**config.mk**
```make
export PLATFORM = asap7
export DESIGN_NAME = dot_mac_seq_flat
export DESIGN_NICKNAME = d
export VERILOG_FILES = /design/src/rtl/dot_mac_seq_if.sv /design/src/rtl/dot_mac_seq.sv /design/src/flat_wrapper.sv
export SDC_FILE = /design/constraint.sdc
export NUM_CORES = 1
export LEC_CHECK = 0
export BUFFER_PORTS_ARGS = -buffer_cell BUFx2_ASAP7_75t_R
export CORE_MARGIN = 1
export CORE_UTILIZATION = 45
export CORNER = TC
export CTS_BUF_LIST = BUFx2_ASAP7_75t_R
export CTS_CLUSTER_DIAMETER = 15
export CTS_CLUSTER_SIZE = 20
export DETAILED_ROUTE_END_ITERATION = 8
export SYNTH_ARGS = -nofsm -noshare
export SYNTH_HDL_FRONTEND = slang
export SYNTH_SLANG_ARGS = --single-unit
```
**constraint.sdc**
```tcl
# times in ps, capacitances in fF
create_clock -name clk -period 1040 [get_ports clk]
set_clock_uncertainty 20 [all_clocks]
set_input_delay 260 -clock clk [delete_from_list [all_inputs] [get_ports clk]]
set_output_delay 260 -clock clk [all_outputs]
set_load 5 [all_outputs]
```
**src/rtl/dot_mac_seq_if.sv**
```systemverilog
// Register-file read port and result handshake of the sequencing dot-product engine.
// master = engine side, slave = register file / result consumer side.
interface dot_mac_seq_if #(
  parameter int unsigned DATA_W = 8,
  parameter int unsigned LANES  = 4,
  parameter int unsigned DEPTH  = 8,
  parameter int unsigned ACC_W  = 2 * DATA_W + $clog2(LANES * DEPTH)
);
  localparam int unsigned IDX_W = (DEPTH > 1) ? $clog2(DEPTH) : 1;

  logic                      rf_enable;
  logic [IDX_W-1:0]          rf_idx;
  logic [LANES*DATA_W-1:0]   x_in;
  logic [LANES*DATA_W-1:0]   w_in;
  logic [ACC_W-1:0]          result;
  logic                      result_valid;
  logic                      result_ready;

  modport master (
    output rf_enable, rf_idx, result, result_valid,
    input  x_in, w_in, result_ready
  );

  modport slave (
    input  rf_enable, rf_idx, result, result_valid,
    output x_in, w_in, result_ready
  );
endinterface

```
**src/rtl/dot_mac_seq.sv**
```systemverilog
// Sequencing signed dot-product engine: walks DEPTH register-file rows, multiplies LANES pairs
// per row in a registered stage and accumulates. Optional DOT_MAC_RELU_EN clamps negative results to 0.
module dot_mac_seq #(
  parameter int unsigned DATA_W = 8,
  parameter int unsigned LANES  = 4,
  parameter int unsigned DEPTH  = 8,
  parameter int unsigned ACC_W  = 2 * DATA_W + $clog2(LANES * DEPTH)
) (
  input  logic           clk,
  input  logic           rst_n,
  input  logic           start,
  output logic           busy,
  dot_mac_seq_if.master  bus
);
  localparam int unsigned IDX_W  = (DEPTH > 1) ? $clog2(DEPTH) : 1;
  localparam int unsigned PROD_W = 2 * DATA_W;

  typedef enum logic [1:0] {IDLE, RUN, DRAIN, DONE} state_t;

  state_t                    state;
  logic                      rf_en_q;
  logic [IDX_W-1:0]          idx_q;
  logic                      drain_q;
  logic                      rd_vld_q;
  logic                      p_vld_q;
  logic                      busy_q;
  logic                      res_vld_q;
  logic signed [ACC_W-1:0]   acc_q;
  logic signed [ACC_W-1:0]   res_q;
  logic signed [ACC_W-1:0]   acc_next_c;
  logic signed [PROD_W-1:0]  prod_c [LANES];
  logic signed [PROD_W-1:0]  prod_q [LANES];

  // Per-lane full-precision signed products of the row returned by the register file
  always_comb begin
    for (int l = 0; l < LANES; l++) begin
      prod_c[l] = PROD_W'($signed(bus.x_in[l*DATA_W +: DATA_W]))
                * PROD_W'($signed(bus.w_in[l*DATA_W +: DATA_W]));
    end
  end

  // Lane sum added to the running accumulator; wraps modulo 2^ACC_W if ACC_W is narrowed
  always_comb begin
    acc_next_c = acc_q;
    for (int l = 0; l < LANES; l++) begin
      acc_next_c = acc_next_c + ACC_W'(prod_q[l]);
    end
  end

  // Stage 1: read-data valid tracks rf_enable one cycle late, products register behind it
  always_ff @(posedge clk or negedge rst_n) begin
    if (!rst_n) begin
      rd_vld_q <= 1'b0;
      p_vld_q  <= 1'b0;
      for (int l = 0; l < LANES; l++) prod_q[l] <= '0;
    end else begin
      rd_vld_q <= rf_en_q;
      p_vld_q  <= rd_vld_q;
      if (rd_vld_q) begin
        for (int l = 0; l < LANES; l++) prod_q[l] <= prod_c[l];
      end
    end
  end

  // Sequencer, stage 2 accumulation and result register
  always_ff @(posedge clk or negedge rst_n) begin
    if (!rst_n) begin
      state     <= IDLE;
      rf_en_q   <= 1'b0;
      idx_q     <= '0;
      drain_q   <= 1'b0;
      busy_q    <= 1'b0;
      acc_q     <= '0;
      res_q     <= '0;
      res_vld_q <= 1'b0;
    end else begin
      if (p_vld_q) acc_q <= acc_next_c;
      case (state)
        IDLE: begin
          if (start) begin
            state   <= RUN;
            acc_q   <= '0;
            rf_en_q <= 1'b1;
            idx_q   <= '0;
            busy_q  <= 1'b1;
          end
        end
        RUN: begin
          if (idx_q == IDX_W'(DEPTH - 1)) begin
            state   <= DRAIN;
            rf_en_q <= 1'b0;
            idx_q   <= '0;
            drain_q <= 1'b0;
          end else begin
            idx_q <= idx_q + IDX_W'(1);
          end
        end
        DRAIN: begin
          drain_q <= 1'b1;
          // Second drain cycle: the last row's products land in acc_next_c now
          if (drain_q) begin
            state     <= DONE;
            res_vld_q <= 1'b1;
`ifdef DOT_MAC_RELU_EN
            res_q     <= acc_next_c[ACC_W-1] ? '0 : acc_next_c;
`else
            res_q     <= acc_next_c;
`endif
          end
        end
        DONE: begin
          if (bus.result_ready) begin
            state     <= IDLE;
            res_vld_q <= 1'b0;
            busy_q    <= 1'b0;
          end
        end
        default: state <= IDLE;
      endcase
    end
  end

  assign busy             = busy_q;
  assign bus.rf_enable    = rf_en_q;
  assign bus.rf_idx       = idx_q;
  assign bus.result       = res_q;
  assign bus.result_valid = res_vld_q;
endmodule

```
**src/flat_wrapper.sv**
```systemverilog
// flat-port wrapper written by rule: the top's interface ports become plain ports
module dot_mac_seq_flat 
#(
  parameter int unsigned DATA_W = 8,
  parameter int unsigned LANES  = 4,
  parameter int unsigned DEPTH  = 8,
  parameter int unsigned ACC_W  = 2 * DATA_W + $clog2(LANES * DEPTH)
)
  (clk, rst_n, start, busy, bus_rf_enable, bus_rf_idx, bus_result, bus_result_valid, bus_x_in, bus_w_in, bus_result_ready);
  dot_mac_seq_if #(.DATA_W(DATA_W), .LANES(LANES), .DEPTH(DEPTH), .ACC_W(ACC_W)) bus_i ();
  input  logic clk;
  input  logic rst_n;
  input  logic start;
  output logic busy;
  output wire logic [$bits(bus_i.rf_enable)-1:0] bus_rf_enable;
  output wire logic [$bits(bus_i.rf_idx)-1:0] bus_rf_idx;
  output wire logic [$bits(bus_i.result)-1:0] bus_result;
  output wire logic [$bits(bus_i.result_valid)-1:0] bus_result_valid;
  input wire logic [$bits(bus_i.x_in)-1:0] bus_x_in;
  input wire logic [$bits(bus_i.w_in)-1:0] bus_w_in;
  input wire logic [$bits(bus_i.result_ready)-1:0] bus_result_ready;
  assign bus_rf_enable = bus_i.rf_enable;
  assign bus_rf_idx = bus_i.rf_idx;
  assign bus_result = bus_i.result;
  assign bus_result_valid = bus_i.result_valid;
  assign bus_i.x_in = bus_x_in;
  assign bus_i.w_in = bus_w_in;
  assign bus_i.result_ready = bus_result_ready;
  dot_mac_seq #(.DATA_W(DATA_W), .LANES(LANES), .DEPTH(DEPTH), .ACC_W(ACC_W)) u_core (.clk(clk), .rst_n(rst_n), .start(start), .busy(busy), .bus(bus_i));
endmodule
```
[Word level (Yosys, flattened, before mapping)]
Cells that the tools add are included.
Word-level totals
  register bits: 117
  latch bits: 0
  bits in writable memories: 0
  memory bits (read-only): 0
  input bits: 68
  output and inout port bits: 27
  memories: 0
Operators by class
  add/sub/neg operators: 5
  $mul: 4
  divide/modulo/power cells: 0
  $lt $le $gt $ge: 0
  equality and inequality tests: 8
  shift operators: 0
  multiplexer cells: 19
  bitwise gates (word level): 0
  reduce and logical (&&, ||, !) cells: 12
Operators by type and width (count)
  $add 21x16->21: 4
  $mul 8x8->16: 4
  $mux 21: 3
  $reduce_and 3->1: 3
  $mux 2: 4
  $pmux 1 s2: 4
  $pmux 2 s4: 1
  $reduce_bool 2->1: 4
  $mux 3: 2
  $pmux 3 s2: 1
  $reduce_and 2->1: 3
  $eq 2x2->1 const B: 2
  $mux 1: 4
  $ne 2x1->1 const B: 2
  $ne 2x2->1 const B: 2
  $reduce_and 4->1: 1
  $add 3x1->3 const B: 1
  $eq 3x3->1 const B: 1
  $eq 2x1->1 const B: 1
  $logic_not 2->1: 1

[Depth between registers and ports, before layout]
Gate-level depths: netlist (run 1).
  depth in word-level cells: 7
  depth in mapped cells: 21
  gate-level depth less buffers: 20

[Worst setup path before layout (run 1)]
Ideal clock, no wire load.
  path kind: in2reg
  from: in bus_w_in[16]
  to: reg u_core.prod_q[30] in the netlist's numbering
  library setup time: 22.7 ps
  arrival: 890.5 ps
  required time: 997.3 ps
  path slack: 106.8 ps
  stages: 18
  buffers on the path: 2
  path through: BUFx2 -> BUFx2 -> AND4x1 -> FAx1 -> NOR2x1 -> FAx1 -> INVx1 -> FAx1 -> MAJx2 -> MAJx2 -> MAJx2 -> MAJx2 -> MAJx2 -> MAJx2 -> MAJx2 -> MAJx2 -> XNOR2x2 -> AOI21x1
Between the ends
  cells in the longest elaborated chain, start to end: 1
RTL lines
  start: declaration: RTL line flat_wrapper.sv:20  | input wire logic [$bits(bus_i.w_in)-1:0] bus_w_in;
  $mul 8x8->16: RTL line dot_mac_seq.sv:38  | * PROD_W'($signed(bus.w_in[l*DATA_W +: DATA_W]));
  end: declaration: RTL line dot_mac_seq.sv:32  | logic signed [PROD_W-1:0] prod_q [LANES];
No other way between the ends.
A chain may end at the register's enable or synchronous reset.

[Final worst setup path (run 1)]
  from: in bus_w_in[17]
  to: reg u_core.prod_q[30] in the netlist's numbering
The elaborated chain is that of the path after synthesis.

==> impl_metrics.json, run 1 <==
{
  "crit_chain": "BUFx2, AND2x2, XNOR2x2, XNOR2x2, FAx1, INVx1, FAx1, INVx1, FAx1, MAJx2, MAJx2, MAJx2, MAJx2, MAJx2, MAJx2, MAJx2, XNOR2x2, AOI21x1",
  "overflow": 0,
  "clockBufferDepth": 2,
  "drt_wl_total_um": 4340,
  "cts_inserted_buffers": 17,
  "final_layout_size_suffix_gt1_frac": 0.385,
  "clock_latency_ps": 87,
  "hold_viol_final": 0,
  "yosys.area_share.simple": 0.215,
  "diodes": 0,
  "drv_slew": 0,
  "final.setup.tns_ps": 0,
  "cts_setup_buffers": 0,
  "cts_resized": 0,
  "die_width_um": 25.4,
  "avgSynthCellArea_um2": 0.121,
  "finalSetupViolCount": 0,
  "start_kind": "input pin",
  "synth_top_area_cell": "FAx1",
  "min_period_ps": 887,
  "synth_area_leaders": "FAx1, DFFASRHQNx1, XNOR2x2",
  "status": "complete, no violations",
  "rsz0062_at_grt": "no",
  "crit_required_ps": 1078,
  "dr_total_vias": 15800,
  "cts.sinks": 117,
  "root_buffer": "BUFx2",
  "dieArea_um2": 645,
  "cts_hold_buf": 0,
  "synth_compound_area_frac": 0.111,
  "grt_first_pass_wirelength_um": 7280,
  "ys_seq_area_frac": 0.180,
  "gr-usage-m4": 0.0109,
  "crit_type": "in2reg",
  "final_antenna_net_count": 0,
  "synth-main-ff-cell": "DFFASRHQNx1",
  "io_pins": 95,
  "wl_per_cell_um": 1.83,
  "cp_num_buf_inv": 3,
  "crit_slowest_cell": "FAx1",
  "gp_congestion": 0.566,
  "drt_pass1_iterations": 4,
  "min_period_over_period": 0.853,
  "drc": 0,
  "portBuffers": 94,
  "synth_warnings": 1,
  "ys_types": 45,
  "final_nets": 2472,
  "path_clk_slew_ps": 38,
  "h-tree-depth": 4,
  "drv_cap": 0,
  "drt_iter0_drc": 344,
  "yosysTopAreaCellShare": 0.184,
  "end_kind": "register",
  "synthToLayoutAreaGrowth_pct": 5.30,
  "cp_data_arrival_time_ps": 926,
  "synth_area_um2": 247,
  "fmaxAchievable_ghz": 1.13,
  "cpMostUsedCell": "MAJx2",
  "async_reset_ff_frac": 1.00,
  "cts_tree": "built",
  "dp_hpwl_um": 3600,
  "vias_per_cell": 6.68,
  "core-area_um2": 542,
  "ys_seq_elements": 117,
  "rows": 86,
  "grt-busiest-layer": "M2",
  "critical_path.top_delay_family": "adder cells",
  "die_h_um": 25.4,
  "synth_fa_ha_area_frac": 0.225,
  "grt_util_m3": 0.170,
  "min_path_type": "reg2reg",
  "synthXorXnorAreaFrac": 0.159,
  "grt_pass1_vias": 15100,
  "start_util": 0.455,
  "grtUsagem2": 0.215,
  "grt_max_degree": 82,
  "critPathMaxFanout": 16,
  "tightest_slew_ps": 288,
  "cpPeakStageDelay_ps": 122,
  "synth_comb_area_leader": "adder cells",
  "slew_headroom": 0.0987,
  "netlist_instances": 2043,
  "grtUsageTotal": 0.0840
}
cells in the final DEF, fill, tap and decap left out, types with 5 or more instances in the layout:
cell         Yosys  layout
AND2x2         243     243
AND3x1          44      44
AND4x1          25      25
AO21x1          77      77
AO22x1           5       5
AOI21x1         11      11
BUFx2           81     110
BUFx3           11      10
DFFASRHQNx1    117     117
FAx1           222     222
INVx1          439     438
INVx6            0       5
MAJx2           78      78
NAND2x1        143     143
NOR2x1          65      65
OA211x2         24      24
OA21x2          88      88
OA31x2           5       5
OAI21x1         15      15
OR2x2           26      26
OR3x1           29      29
TIEHIx1          1     117
XNOR2x1         11      11
XNOR2x2        155     155
XOR2x2          76      76
stage by stage:
step / utilization / hold WS, ps / setup WS (ps) / instances / area [um2]
after floorplan: - / 38.5 / 107 / 2159 / 252
after global placement: 0.473 / 37.5 / 79.9 / 2335 / 256
after detailed placement: 0.473 / 37.6 / 68.3 / 2335 / 256
after CTS: 0.479 / 32.3 / 156 / 2367 / 260
after global routing: 0.479 / 36.3 / 134 / 2367 / 260
final: 0.479 / 32.4 / 153 / 2367 / 260
registers in the layout, summed over array words and instances (netlist names):
signal and flops:
u_core.prod_q 64, u_core.acc_q 21, u_core.bus.result 21, u_core.bus.rf_idx 3, u_core.state 2, u_core.bus.result_valid 1
u_core.bus.rf_enable 1, u_core.busy 1, u_core.drain_q 1, u_core.p_vld_q 1, u_core.rd_vld_q 1
cell usage after synthesis (all sizes together) (11+ instances only):
cell / instances
XOR2: 77
MAJ: 78
FA: 222
OA21: 88
XNOR2: 166
OA211: 24
INV: 439
AO21: 77
BUF: 99
NOR2: 65
OR2: 26
AND4: 26
AND2: 244
AOI21: 11
DFFASRHQN: 117
OR3: 30
NAND2: 146
OAI21: 15
AND3: 44
cell type report:
type                    instances  area, um2
fillers                      2970        282
multi-input cells            1387        175
flip-flops and latches        117       44.4
inverters                     439       19.2
repair buffers                103       7.65
tie cells                     117       5.12
well taps                     172       5.02
clock inverters                15       1.95
clock buffers                  17       1.24
cell families after synthesis:
family	after synthesis
and+or+nand+nor	593
buffers and inverters	538
adders and majority gates	300
DFF	117
AOI/OAI and AO/OA	251
other	1
xor gates and xnor gates	243
path summary, 6_finish.rpt:
check                      slack [ps]  cells after the start              endpoint                 start
max                               153                     18     u_core.prod_q[30]          bus_w_in[17]
min                                32                      1       u_core.rd_vld_q  u_core.bus.rf_enable
max reg2reg                       317                     18      u_core.acc_q[19]     u_core.prod_q[17]
min reg2reg                        32                      1       u_core.rd_vld_q  u_core.bus.rf_enable
max in group asynchronous         643                      2     u_core.prod_q[28]                 rst_n
min in group asynchronous         173                      1  u_core.bus.result[3]                 rst_n
routing by layer:
metal | routed length [um] | vias up
M2 | 1810 | 9291
M5 | 61 | 2
M6 | 0 | 0
M1 | - | 5857
M3 | 2190 | 609
M4 | 280 | 61
M7 | 0 | -
Power of run 1 is not shown: default switching activity piles up to over one toggle a cycle in this logic, so the estimate is an artifact.
==> run 2: changes to the inputs <==
- ABC_AREA: unset -> 1
==> run 2 against run 1 <==
Compared with the run above:
- critical path depth down 1
- sequential share of layout area about the same
- first-iteration DRC count down 2.6%
- sequential cell count unchanged
- synthesized cell count up 4.5%
- worst setup slack better by 83 ps
- clock-buffer cell count up 1
- routed wire length down 5.0%
- global-route usage down 0.22 points
- maximum frequency up 10%
- synthesized area up 0.30%
- non-clock buffer count down 4
==> impl_metrics.json, run 2 <==
{
  "dieArea_um2": 647,
  "drv_slew": 0,
  "finalSetupViolCount": 0,
  "final_antenna_net_count": 0,
  "regMostFlops": "u_core.prod_q",
  "synth_area_leaders": "FAx1, DFFASRHQNx1, XOR2x2",
  "synth_area_um2": 247,
  "root_buffer": "BUFx2",
  "async_reset_ff_frac": 1.00,
  "rsz0062_at_grt": "no",
  "drt_iter0_drc": 335,
  "cts_hold_buf": 0,
  "min_period_ps": 804,
  "wl_m4_um": 230,
  "cts.sinks": 117,
  "drc": 0,
  "core-area_um2": 543,
  "worstHoldStart": "u_core.bus.rf_enable",
  "portBuffers": 94,
  "vias_per_cell": 6.42,
  "final_layout_size_suffix_gt1_frac": 0.268,
  "yosysTopAreaCellShare": 0.183,
  "start_util": 0.455,
  "tightest_slew_ps": 243,
  "layout_common_cells": "INVx1, FAx1, AND2x2",
  "path_clk_slew_ps": 36,
  "clock_latency_ps": 83,
  "status": "complete, no violations",
  "r2r_cells": 17,
  "dr_total_vias": 15800,
  "gp_congestion": 0.558,
  "clockBufferDepth": 2,
  "hold_viol_final": 0,
  "rows": 86,
  "critPathMaxFanout": 8,
  "fmaxAchievable_ghz": 1.24,
  "cts_resized": 0,
  "drt_wl_total_um": 4120,
  "min_path_type": "reg2reg",
  "synth-main-ff-cell": "DFFASRHQNx1",
  "grt_max_degree": 64,
  "h-tree-depth": 4,
  "dp_hpwl_um": 3570,
  "synth_top_area_cell": "FAx1",
  "cts_inserted_buffers": 17,
  "cp_data_arrival_time_ps": 843,
  "yosysMostFrequentCell": "INVx1",
  "drv_cap": 0,
  "overflow": 0,
  "drt_pass1_iterations": 4,
  "synth_warnings": 1,
  "synthToLayoutAreaGrowth_pct": 5.24,
  "final_nets": 2573,
  "ys_types": 38,
  "ys_seq_elements": 117,
  "dr_wl_m3_um": 2090,
  "pre_cts_slack_ps": 151,
  "final.setup.tns_ps": 0,
  "min_period_over_period": 0.773,
  "crit_type": "in2reg",
  "die_width_um": 25.4,
  "io_pins": 95,
  "grt_pass1_vias": 15800,
  "ys_top_cells_by_count": "INVx1, FAx1, AND2x2, NOR2x1, AO21x1",
  "die_h_um": 25.4,
  "diodes": 0,
  "grtUsageTotal": 0.0818,
  "netlist_instances": 2134,
  "slew_headroom": 0.241,
  "start_kind": "input pin",
  "avgSynthCellArea_um2": 0.116,
  "fill_cells": 2988,
  "grt_first_pass_wirelength_um": 7240,
  "cts_tree": "built",
  "crit_path_start": "bus_x_in[15]",
  "end_kind": "register",
  "wl_m2_um": 1730,
  "largest_reg_flops": 64,
  "cts_setup_buffers": 0,
  "ys_seq_area_frac": 0.179,
  "final_common_cell": "INVx1",
  "wl_per_cell_um": 1.67,
  "crit-reg2reg-launch": "u_core.prod_q[18]",
  "setup_slack_ps": 236,
  "hold_ws_ps": 31.0,
  "holdPathStages": 1,
  "crit_required_ps": 1079
}
run 2: metal layers:
metal,global-route usage,vias up,share of wire
M5,0.0102,0,0.016
M4,0.0114,66,0.056
M1,-,6065,-
M6,0,0,0
M7,0,-,0
M3,0.171,553,0.51
M2,0.204,9157,0.42
run 2: layout make-up:
class                           instances  area [um2]  area share
Tap cell                              172        5.02      0.0193
Multi-Input combinational cell       1427         174       0.668
Timing Repair Buffer                   99        7.30      0.0281
Clock buffer                           18        1.31     0.00504
Clock inverter                         14        1.08     0.00415
Sequential cell                       117        44.4       0.170
Inverter                              504        22.1      0.0851
Tie cell                              117        5.12      0.0197
run 2: metrics by stage:
step	cell area, um2	util	cells
3_3_place_gp	258	0.475	2436
4_1_cts	260	0.479	2468
3_5_place_dp	258	0.475	2436
2_1_floorplan	252	-	2250
5_1_grt	260	0.479	2468
6_report	260	0.479	2468
run 2: worst max-delay path, cell delays in order:
cell	delay, ps
BUFx2	32
AND2x2	30
AO21x1	33
INVx1	36
AOI21x1	25
FAx1	45
INVx1	20
FAx1	42
INVx1	19
FAx1	89
XOR2x2	46
AND2x2	21
AO21x1	26
AO221x1	39
AO221x1	37
OR2x2	26
AOI21x1	12
run 2: path summary, 6_finish.rpt:
check	endpoint	slack [ps]
hold reg to reg	u_core.rd_vld_q	31
min in group asynchronous	u_core.bus.result[18]	176
setup / recovery	u_core.prod_q[46]	236
max in group asynchronous	u_core.prod_q[48]	654
setup reg to reg	u_core.bus.result[19]	374
hold / removal	u_core.rd_vld_q	31
run 2: kinds of logic (layout without fill, tap and decap cells):
logic type / count (synthesis) / in the layout / synth area share
AOI/OAI and AO/OA: 389 / 389 / 0.167
xor gates and xnor gates: 182 / 182 / 0.118
adders and majority gates: 229 / 229 / 0.187
buffers and inverters: 589 / 635 / 0.117
DFF: 117 / 117 / 0.179
other: 1 / 117 / 0.000177
and+or+nand+nor: 627 / 627 / 0.231
Power of run 2 is left out for the same reason.
==> run 3: changes to the inputs <==
- clock period: 1040 -> 808 ps (I/O delays scaled with it)
==> run 3 against run 2 <==
Compared with the run above:
- non-clock buffer count increased by 31
- worst setup slack got worse by 170 ps
- utilization increased by 0.50 points
- first-iteration DRC count decreased by 8.7%
- routed wire length decreased by 1.0%
- critical path type unchanged
- critical endpoint is now u_core.prod_q[14]
- largest cell class unchanged
==> impl_metrics.json, run 3 (same netlist as run 2, synthesis figures left out) <==
{
  "whs_endpoint": "u_core.rd_vld_q",
  "die_width_um": 25.4,
  "worstHoldStart": "u_core.bus.rf_enable",
  "grt_first_pass_wirelength_um": 7150,
  "cp_data_arrival_time_ps": 776,
  "portBuffers": 94,
  "slew_headroom": 0.203,
  "rsz0062_at_grt": "no",
  "holdPathStages": 1,
  "hold_ws_ps": 23.4,
  "status": "complete, no violations",
  "rows": 86,
  "drt_iter0_drc": 306,
  "h-tree-depth": 4,
  "final_nets": 2604,
  "clock_latency_ps": 82,
  "postLayoutCoreUtil": 0.484,
  "root_buffer": "BUFx2",
  "overflow": 0,
  "gp_congestion": 0.566,
  "crit-reg2reg-launch": "u_core.prod_q[33]",
  "dieArea_um2": 647,
  "tightest_slew_ps": 255,
  "final_layout_size_suffix_gt1_frac": 0.278,
  "crit_type": "in2reg",
  "critPathMaxFanout": 7,
  "drt_pass1_iterations": 3,
  "min_path_type": "reg2reg",
  "r2r_cells": 19,
  "cts_hold_buf": 0,
  "wl_per_cell_um": 1.63,
  "stdcell_count": 2498,
  "path_clk_slew_ps": 36,
  "diodes": 0,
  "cts.sinks": 117,
  "cts_inserted_buffers": 17,
  "dr_total_vias": 15800,
  "crit_required_ps": 843,
  "cts_setup_buffers": 0,
  "r2r_slack_ps": 137,
  "fmaxAchievable_ghz": 1.35,
  "clockBufferDepth": 2,
  "grt_pass1_vias": 15600,
  "cts_resized": 0,
  "hold_viol_final": 0,
  "die_h_um": 25.4,
  "regMostFlops": "u_core.prod_q",
  "final_common_cell": "INVx1",
  "drt_wl_total_um": 4080,
  "synthToLayoutAreaGrowth_pct": 6.33,
  "min_period_over_period": 0.917,
  "grtUsageTotal": 0.0810,
  "drv_cap": 0,
  "largest_reg_flops": 64,
  "core-area_um2": 543,
  "final.setup.tns_ps": 0,
  "dp.cells": 2467,
  "vias_per_cell": 6.34,
  "end_kind": "register",
  "layout_common_cells": "INVx1, FAx1, AND2x2",
  "final_antenna_net_count": 0,
  "start_kind": "input pin",
  "start_util": 0.455,
  "drc": 0,
  "drv_slew": 0,
  "finalSetupViolCount": 0,
  "grt_max_degree": 118,
  "r2r_end": "u_core.bus.result[19]",
  "dp_hpwl_um": 3560,
  "cts_tree": "built",
  "io_pins": 95,
  "min_period_ps": 741
}
-- run 3: cell types whose count changed in the layout (fill, tap and decap cells not counted), sizes merged --
cell,previous run,this run
BUF,117,149
INV,518,516
-- run 3: worst max-delay path, cell delays in order --
cell and delay (ps):
BUFx2 21, INVx1 39, NOR2x1 29, FAx1 71
FAx1 83, FAx1 56, INVx1 20, FAx1 64
XNOR2x2 46, INVx1 18, AND2x2 24, AO21x1 26
AO21x1 27, INVx1 14, OAI21x1 10, NAND2x1 12
OAI21x1 12
-- run 3: metal layers --
| metal | wire [um] | vias to the layer above | GRT usage |
|---|---|---|---|
| M7 | 0 | - | 0 |
| M6 | 0 | 0 | 0 |
| M5 | 69 | 0 | 0.0118 |
| M4 | 226 | 61 | 0.0114 |
| M3 | 2070 | 531 | 0.167 |
| M2 | 1710 | 9114 | 0.203 |
| M1 | - | 6127 | - |
-- run 3: through the flow --
stage | area, um2 | setup WS (ps)
final | 263 | 67.2
after global routing | 263 | 42.8
after CTS | 263 | 68.1
after detailed placement | 261 | -13.3
after global placement | 261 | -6.79
after floorplan | 252 | 21.2
-- run 3: final cells by class --
class / count / area, um2
Tap cell: 172 / 5.02
Multi-Input combinational cell: 1427 / 174
Sequential cell: 117 / 44.4
Clock buffer: 19 / 1.39
Timing Repair Buffer: 130 / 10.2
Tie cell: 117 / 5.12
Fill cell: 2991 / 280
Clock inverter: 12 / 0.831
Inverter: 504 / 22.1
-- run 3: worst max path at each step --
stage	cells after the start	slack (ps)	startpoint	to
global placement	17	-7	bus_w_in[31]	u_core.prod_q[14]
finish	17	67	bus_w_in[31]	u_core.prod_q[14]
global route	17	43	bus_w_in[31]	u_core.prod_q[14]
detailed placement	17	-13	bus_w_in[31]	u_core.prod_q[14]
floorplan	21	21	bus_x_in[1]	u_core.prod_q[62]
CTS	17	68	bus_w_in[31]	u_core.prod_q[14]
Power of run 3 is left out for the same reason.
